==> src/rtl/print_unit.sv <==
// print_unit: double-dabble decimal printer for the print instruction.
// Define PRINT_SIGNED_EN to print value as two's complement with a '-' sign.
module print_unit #(
    parameter int DATA_W = 32,
    parameter int NDIG   = 10
) (
    input  logic              clk,
    input  logic              reset,
    input  logic              print,
    input  logic [DATA_W-1:0] value,
    output logic              stall,
    output logic              char_valid,
    output logic [7:0]        char_data,
    input  logic              char_ready,
    output logic              busy
);

    localparam int BW = 4 * NDIG;
    localparam int PW = $clog2(NDIG);
    localparam int CW = $clog2(DATA_W);

    typedef enum logic [2:0] {
        IDLE,
        CONVERT,
        EMIT,
        NEWLINE,
        DONE
`ifdef PRINT_SIGNED_EN
        , SIGN
`endif
    } state_t;

    state_t            state;
    logic [DATA_W-1:0] shreg;
    logic [BW-1:0]     bcd;
    logic [BW-1:0]     adj;
    logic [BW-1:0]     bcd_n;
    logic [CW-1:0]     cnt;
    logic [PW-1:0]     ptr;
    logic [PW-1:0]     ptr_n;
`ifdef PRINT_SIGNED_EN
    logic              neg;
`endif

    function automatic logic [7:0] digit(
        input logic [BW-1:0] b,
        input logic [PW-1:0] i
    );
        digit = 8'h30;
        for (int k = 0; k < NDIG; k++)
            if (i == k[PW-1:0])
                digit = 8'h30 + {4'h0, b[4*k +: 4]};
    endfunction

    // add-3 correction, then shift one operand bit into the BCD field
    always_comb begin
        adj = bcd;
        for (int i = 0; i < NDIG; i++)
            if (bcd[4*i +: 4] >= 4'd5)
                adj[4*i +: 4] = bcd[4*i +: 4] + 4'd3;
        bcd_n = {adj[BW-2:0], shreg[DATA_W-1]};
        ptr_n = '0;
        for (int i = 0; i < NDIG; i++)
            if (bcd_n[4*i +: 4] != 4'h0)
                ptr_n = i[PW-1:0];
    end

    assign stall = print && (state != DONE);
    assign busy  = (state != IDLE);

    always_ff @(posedge clk or posedge reset) begin
        if (reset) begin
            state      <= IDLE;
            shreg      <= '0;
            bcd        <= '0;
            cnt        <= '0;
            ptr        <= '0;
            char_valid <= 1'b0;
            char_data  <= 8'h00;
`ifdef PRINT_SIGNED_EN
            neg        <= 1'b0;
`endif
        end else begin
            unique case (state)
                IDLE: begin
                    char_valid <= 1'b0;
                    if (print) begin
`ifdef PRINT_SIGNED_EN
                        neg   <= value[DATA_W-1];
                        shreg <= value[DATA_W-1] ? ~value + 1'b1 : value;
`else
                        shreg <= value;
`endif
                        bcd   <= '0;
                        cnt   <= '0;
                        state <= CONVERT;
                    end
                end
                CONVERT: begin
                    bcd   <= bcd_n;
                    shreg <= shreg << 1;
                    cnt   <= cnt + 1'b1;
                    if (cnt == CW'(DATA_W - 1)) begin
                        ptr        <= ptr_n;
                        char_valid <= 1'b1;
`ifdef PRINT_SIGNED_EN
                        if (neg) begin
                            char_data <= 8'h2D;
                            state     <= SIGN;
                        end else begin
                            char_data <= digit(bcd_n, ptr_n);
                            state     <= EMIT;
                        end
`else
                        char_data <= digit(bcd_n, ptr_n);
                        state     <= EMIT;
`endif
                    end
                end
`ifdef PRINT_SIGNED_EN
                SIGN: begin
                    if (char_ready) begin
                        char_data <= digit(bcd, ptr);
                        state     <= EMIT;
                    end
                end
`endif
                EMIT: begin
                    if (char_ready) begin
                        if (ptr == '0) begin
                            char_data <= 8'h0A;
                            state     <= NEWLINE;
                        end else begin
                            ptr       <= ptr - 1'b1;
                            char_data <= digit(bcd, ptr - 1'b1);
                        end
                    end
                end
                NEWLINE: begin
                    if (char_ready) begin
                        char_valid <= 1'b0;
                        char_data  <= 8'h00;
                        state      <= DONE;
                    end
                end
                DONE: begin
                    state <= IDLE;
                end
                default: begin
                    state <= IDLE;
                end
            endcase
        end
    end

endmodule

==> config.mk <==
export PLATFORM = asap7
export DESIGN_NAME = print_unit
export DESIGN_NICKNAME = d
export VERILOG_FILES = /design/src/rtl/print_unit.sv
export SDC_FILE = /design/constraint.sdc
export NUM_CORES = 1
export LEC_CHECK = 0
export ABC_AREA = 1
export ABC_CLOCK_PERIOD_IN_PS = 440
export BUFFER_PORTS_ARGS = -buffer_cell BUFx4_ASAP7_75t_R
export CORE_MARGIN = 1.2
export CORE_UTILIZATION = 55
export CORNER = TC
export CTS_CLUSTER_DIAMETER = 30
export DETAILED_ROUTE_END_ITERATION = 10
export GPL_ROUTABILITY_DRIVEN = 0
export PLACE_DENSITY = 0.75
export RECOVER_POWER = 50
export REMOVE_ABC_BUFFERS = 1
export SLEW_MARGIN = 20
export SYNTH_ARGS = -nofsm -noshare
export SYNTH_HDL_FRONTEND = slang
export SYNTH_SLANG_ARGS = --single-unit
==> constraint.sdc <==
# times in ps, capacitances in fF
create_clock -name clk -period 440 [get_ports clk]
set_input_delay 22 -clock clk [delete_from_list [all_inputs] [get_ports clk]]
set_output_delay 22 -clock clk [all_outputs]
set_load 0.5 [all_outputs]
==> run summary, run 1 <==
* status: finished clean
* post-synthesis xor/xnor area fraction: 0.0440
* clock buffer depth: 2
* Routed wire per std cell: 2.03 microns
* layout filler cell count: 863
* net total in the final layout: 882
* remaining global-route overflow: 0
* number of placed I/O pins: 47
* max-slew violations: 0
* share of the yosys chip area belonging to registers: 0.373
* Yosys reg bits: 90
* half-perimeter wire length after detailed placement: 1450 microns
* compound-gate portion of the synthesized area: 0.306
* total number of placement rows: 47
* Num CTS Buffers: 9
* cell count after synthesis: 684
* vias in the first global route: 6310
* total wire length: 1920 microns
* remaining number of nets flagged by the antenna check after routing: 0
* actual transition at the worst max-transition pin: 167 ps
* post-synthesis instance area: 91.5 sq um
* signal arrival time at the worst endpoint: 475 ps
* largest fanout of any net on the critical path: 5
* count of final setup violators: 0
* Root Buffer: BUFx4
* Initial Utilization: 0.561
* clock latency of the later-clocked register in the worst-skew pair: 67 ps
* warning count from the yosys run: 1
* post-placement cell count: 892
* top cells by area, synth: DFFASRHQNx1 37%, AOI21x1 8.2%, NAND2x1 6.4%, INVx1 4.9%, AO32x1 4.6%
* worst rel slew slack: 0.477
* setup TNS after final layout: 0 ps
* DRC: 0
* dominant cell type by area after synthesis: DFFASRHQNx1
* relative area change from synthesis to final layout: 16.0%
* number of library cell types mapped by synthesis: 38
* placeable core region: 163 sq um
* fraction of post-synthesis cell area in the top cell type by area: 0.373
* combinational family with the most area after synthesis: compound AO/OA/AOI/OAI gates
* Avg Synthesized Cell Area: 0.134 sq um
* highest achievable clock rate: 2.34 GHz
* number of optimization iterations in the first detailed-route pass: 4
* global-route wire length before repair: 3080 microns
* multi-input gate area in the final layout: 49.6 sq um
* post-synthesis simple-gate area fraction: 0.191
* overall die area: 234 sq um
* vertical die dimension: 15.3 microns
* Req. time, crit path: 489 ps
* clock transition at the registers of the reported paths: 29 ps
* maximum number of pins on one net before global-route repair: 74
* final cell utilization of the core: 0.651
* CTS tree: built
* Clock Sinks: 90
* H-tree Lvls: 3
* Fin Hold WS: 2.52 ps
* number of port buffers: 44
* final cell count without fillers: 944
* Critical Path End Type: register
* final hold violation count: 0
* max-cap viol count: 0
* portion of the clock cycle consumed by the worst path in the final layout: 0.970
* drt first-iter violations: 189
* share of layout cells above drive strength 1: 0.260
* Chip Width: 15.3 microns
* Post-Route Skew: 4.59 ps
* minimum period implied by the final worst setup slack: 427 ps
* critical path type: register to register
* Critical Path Source Type: register
* flop2flop setup slack: 13 ps
* via count: 6904
* register cell area after layout: 34.1 sq um
* total routing resource utilization after global routing: 0.102
* class of the most critical hold timing path: input pin to register
* Avg Vias per Cell: 7.31
* Diodes inserted: 0
* adder and majority cell fraction of the synthesized area: 0
-- cell usage in the layout (no fill, tap or decap), types with 18 or more instances in the layout --
master       instances
AND2x2              23
AND3x1              20
AO21x1              31
AO32x1              36
AOI21x1             64
BUFx2               35
BUFx3               18
BUFx4               53
DFFASRHQNx1         90
INVx1              100
NAND2x1             65
NOR2x1              44
OA211x2             33
OAI21x1             29
TIEHIx1             90
XOR2x2              22
-- through the flow --
| stage | setup slack, ps | instance area [sq um] |
|---|---|---|
| 4_1_cts | 10.7 | 104 |
| 6_report | 13.3 | 106 |
| 3_3_place_gp | 20.5 | 102 |
| 2_1_floorplan | -221 | 92.6 |
| 5_1_grt | -0.336 | 106 |
| 3_5_place_dp | 14.3 | 102 |
-- cell families (layout without fill, tap and decap cells) --
family | after synthesis | in the layout
compound gates | 235 | 235
simple gates | 184 | 184
buf+inv | 148 | 224
flops | 90 | 90
xor+xnor | 25 | 25
other cells | 2 | 92
-- registers in the layout (all words and copies together), names as in the netlist --
name / flops
shreg: 32
char_valid: 1
state: 3
char_data: 5
bcd: 40
ptr: 4
cnt: 5
-- worst max-delay path: stages (launching register included) --
cell and delay [ps]:
DFFASRHQNx1 82, AOI21x1 43, XOR2x1 39, NOR2x1 18, NAND3x1 22, NOR2x1 17, OAI21x1 27, AND2x2 36
NAND2x2 15, NOR2x1 23, AND2x2 27, AOI211x1 11, NAND2x1 20, OAI21x1 12, AOI21x1 14
-- what timing repair did --
item / in CTS / in global routing
gates resized for setup: 0 / 3
hold buffers: 14 / 17
setup endpoints to repair: 0 / 4
setup buffers: 0 / 4
hold endpoints to repair: 13 / 51
-- layer usage --
layer	wire length [microns]	track usage	part of all wire	vias to the layer above
M1	-	-	-	2580
M2	676	0.231	0.35	3860
M3	996	0.214	0.52	407
M4	180	0.0175	0.094	57
M5	65	0.0322	0.034	0
M6	0	0	0	0
M7	0	0	0	-
-- cells in the mapped netlist --
| library cell | instances |
|---|---|
| TIELOx1 | 1 |
| AND2x4 | 1 |
| DFFASRHQNx1 | 90 |
| NOR2x1 | 44 |
| AND3x1 | 20 |
| XOR2x1 | 1 |
| BUFx6f | 1 |
| OA21x2 | 7 |
| AOI221x1 | 11 |
| AO32x1 | 36 |
| NAND3x1 | 7 |
| AO221x1 | 7 |
| OR3x1 | 4 |
| AOI211x1 | 2 |
| AOI21x1 | 64 |
| AND2x2 | 23 |
| NOR2x2 | 2 |
| XNOR2x2 | 2 |
| AND5x1 | 1 |
| BUFx2 | 35 |
| OAI22x1 | 6 |
| INVx2 | 8 |
| TIEHIx1 | 1 |
| AO21x1 | 31 |
| XOR2x2 | 22 |
| INVx1 | 103 |
| NAND2x2 | 2 |
| OA211x2 | 33 |
| AOI22x1 | 2 |
| NAND2x1 | 67 |
| AND3x2 | 1 |
| AO22x1 | 7 |
| BUFx4f | 1 |
| NOR3x1 | 3 |
| NAND3x2 | 1 |
| OR2x2 | 1 |
| OAI21x1 | 29 |
| AND4x1 | 7 |
-- final timing paths --
| kind | start | endpoint | depth (start not counted) |
|---|---|---|---|
| setup / recovery | bcd[9]$_DFFE_PP0P_ | char_data[3]$_DFFE_PP0P_ | 14 |
| hold / removal | value[10] | shreg[10]$_DFFE_PP0P_ | 4 |
| setup reg to reg | bcd[9]$_DFFE_PP0P_ | char_data[3]$_DFFE_PP0P_ | 14 |
| hold reg to reg | shreg[8]$_DFFE_PP0P_ | shreg[8]$_DFFE_PP0P_ | 1 |
| max in group asynchronous | reset | bcd[8]$_DFFE_PP0P_ | 6 |
| min in group asynchronous | reset | shreg[19]$_DFFE_PP0P_ | 5 |
-- layout make-up --
class                           count  share of cell area
Clock buffer                       11              0.0113
Clock inverter                      4             0.00590
Inverter                          111              0.0472
Multi-Input combinational cell    444               0.467
Sequential cell                    90               0.321
Tap cell                           94              0.0258
Tie cell                           92              0.0379
Timing Repair Buffer               98              0.0832
Power of run 1 is left out: the tool's default activity adds up to more than one toggle a clock period on the data nets, which glitch-free logic cannot reach.
==> run 2: changes to the inputs <==
ABC_CLOCK_PERIOD_IN_PS = 510   (was 440)
clock period = 510 ps   (was 440 ps; I/O delays follow)
==> run 2 against run 1 <==
  * The flow now finishes with violations (capacitance limit, slew limit)
  * Die area unchanged
  * Flip-flop and latch count unchanged
  * Register-to-register slack better by 49 ps
  * Critical path type unchanged
  * Largest cell class unchanged
==> run summary, run 2 (synthesized netlist as in run 1, its figures left out) <==
* PostCTS Resize Cnt: 0, unchanged
* portion of the clock cycle consumed by the worst path in the final layout: 0.878, was 0.970
* total wire length: 1880 microns, was 1920 microns
* leading cell type in the layout, fill and taps excluded: INVx1, unchanged
* number of port buffers: 44, unchanged
* DRC: 0, unchanged
* Initial Utilization: 0.561, unchanged
* CTS tree: built, unchanged
* Req. time, crit path: 560 ps, was 489 ps
* minimum period implied by the final worst setup slack: 448 ps, was 427 ps
* number of buffers inserted by hold repair at cts: 2, was 14
* number of stages on the worst hold path: 4, unchanged
* Diodes inserted: 0, unchanged
* clock transition at the registers of the reported paths: 31 ps, was 29 ps
* Routed wire per std cell: 2.07 microns, was 2.03 microns
* final cell count without fillers: 907, was 944
* signal arrival time at the worst endpoint: 497 ps, was 475 ps
* number of flip-flops under the largest register name: 40, unchanged
* half-perimeter wire length after detailed placement: 1410 microns, was 1450 microns
* Clock Sinks: 90, unchanged
* number of post-CTS setup repair buffers: 0, unchanged
* max-cap viol count: 1, was 0
* Critical Path End Type: register, unchanged
* violated checks: capacitance limit, slew limit
* highest-count cells in the layout ignoring fill and taps: 101 x INVx1, 90 x DFFASRHQNx1, 90 x TIEHIx1, 67 x NAND2x1, 64 x AOI21x1, was 100 x INVx1, 90 x DFFASRHQNx1, 90 x TIEHIx1, 65 x NAND2x1, 64 x AOI21x1
* setup TNS after final layout: 0 ps, unchanged
* maximum number of pins on one net before global-route repair: 73, was 74
* H-tree Lvls: 3, unchanged
* Worst R2R Path Depth: 16, was 14
* register bank with the most flops: bcd, unchanged
* net total in the final layout: 844, was 882
* total number of placement rows: 47, unchanged
* via count: 6801, was 6904
* final hold violation count: 0, unchanged
* reg2reg end: char_data[0]$_DFFE_PP0P_, was char_data[3]$_DFFE_PP0P_
* largest fanout of any net on the critical path: 5, unchanged
* critical path type: register to register, unchanged
* remaining number of nets flagged by the antenna check after routing: 0, unchanged
* actual transition at the worst max-transition pin: 625 ps, was 167 ps
* Root Buffer: BUFx4, unchanged
* number of placed I/O pins: 47, unchanged
* relative area change from synthesis to final layout: 12.7%, was 16.0%
* Critical R2R Launch: bcd[24]$_DFFE_PP0P_, was bcd[9]$_DFFE_PP0P_
* vias in the first global route: 6179, was 6310
* count of final setup violators: 0, unchanged
* beginning of the worst hold path: value[3], was value[10]
* layout filler cell count: 856, was 863
* Num CTS Buffers: 9, unchanged
* final cell utilization of the core: 0.632, was 0.651
* largest registers: bcd (40), shreg (32), unchanged
* clock latency of the later-clocked register in the worst-skew pair: 68 ps, was 67 ps
* drt first-iter violations: 262, was 189
* overall die area: 234 sq um, unchanged
* flop2flop setup slack: 62 ps, was 13 ps
* highest achievable clock rate: 2.23 GHz, was 2.34 GHz
* Chip Width: 15.3 microns, unchanged
* worst rel slew slack: -0.953, was 0.477
* remaining global-route overflow: 0, unchanged
* class of the most critical hold timing path: input pin to register, unchanged
* Critical Path Source Type: register, unchanged
* Post-Route Skew: 4.91 ps, was 4.59 ps
* post-placement cell count: 882, was 892
* worst hold endpoint: shreg[3]$_DFFE_PP0P_, was shreg[10]$_DFFE_PP0P_
* Avg Vias per Cell: 7.50, was 7.31
* global-route wire length before repair: 3040 microns, was 3080 microns
* max-slew violations: 73, was 0
* placeable core region: 163 sq um, unchanged
* vertical die dimension: 15.3 microns, unchanged
* total routing resource utilization after global routing: 0.101, was 0.102
* status: complete, but fails checks, was finished clean
* clock buffer depth: 2, unchanged
* RSZ-0062 raised after global routing: no
* share of layout cells above drive strength 1: 0.223, was 0.260
* number of optimization iterations in the first detailed-route pass: 5, was 4
## run 2: cell types whose count changed in the layout (fill, tap and decap cells not counted), sizes merged
cell / change
CKINVDC: +1
INV: +1
BUF: -39
## run 2: metal layers
| metal | wire length [microns] | global-route usage | vias up | share of wire |
|---|---|---|---|---|
| M1 | - | - | 2504 | - |
| M2 | 667 | 0.231 | 3786 | 0.35 |
| M3 | 958 | 0.209 | 452 | 0.51 |
| M4 | 194 | 0.0194 | 57 | 0.10 |
| M5 | 57 | 0.0291 | 2 | 0.030 |
| M6 | 1 | 0 | 0 | 0.00053 |
| M7 | 0 | 0 | - | 0 |
## run 2: stage by stage
stage	cell area [sq um]	hold slack, ps	worst slack (ps)
floorplan	92.6	34.3	-151
global placement	101	56.4	76.3
detailed placement	101	57.1	67.5
CTS	103	0.557	66.5
global route	103	0.0508	42.9
finish	103	2.59	62.3
## run 2: area by class of cell
class	instances	area, sq um	area share
clock inverter	6	1.02	0.00989
inverter	111	5.00	0.0485
clock buffer	10	0.991	0.00961
multi-input combinational	444	49.5	0.480
tie	92	4.02	0.0390
tap	94	2.74	0.0266
timing repair buffer	60	5.74	0.0557
sequential	90	34.1	0.331
## run 2: worst max path at each step
stage,start,depth (start not counted),slack [ps],endpoint
after global routing,bcd[24]$_DFFE_PP0P_,16,43,char_data[0]$_DFFE_PP0P_
final,bcd[24]$_DFFE_PP0P_,16,62,char_data[0]$_DFFE_PP0P_
after floorplan,state[0]$_DFFE_PP0P_,10,-151,ptr[2]$_DFFE_PP0P_
after CTS,bcd[24]$_DFFE_PP0P_,16,66,char_data[0]$_DFFE_PP0P_
after detailed placement,bcd[24]$_DFFE_PP0P_,16,68,char_data[0]$_DFFE_PP0P_
after global placement,bcd[24]$_DFFE_PP0P_,15,76,char_data[3]$_DFFE_PP0P_
## run 2: critical path, cell delays in order, from the launching register on
cell         delay [ps]
DFFASRHQNx1          86
AOI21x1              35
NOR2x1               24
XOR2x2               40
NOR2x1               15
NAND2x1              12
NOR2x1               22
OAI21x1              26
NAND2x1              34
OAI21x1              25
NOR2x1               25
AOI21x1              14
AOI21x1              16
OAI21x1              13
NAND2x1              14
OAI21x1              12
AOI21x1              14
Power of run 2 is left out for the same reason.
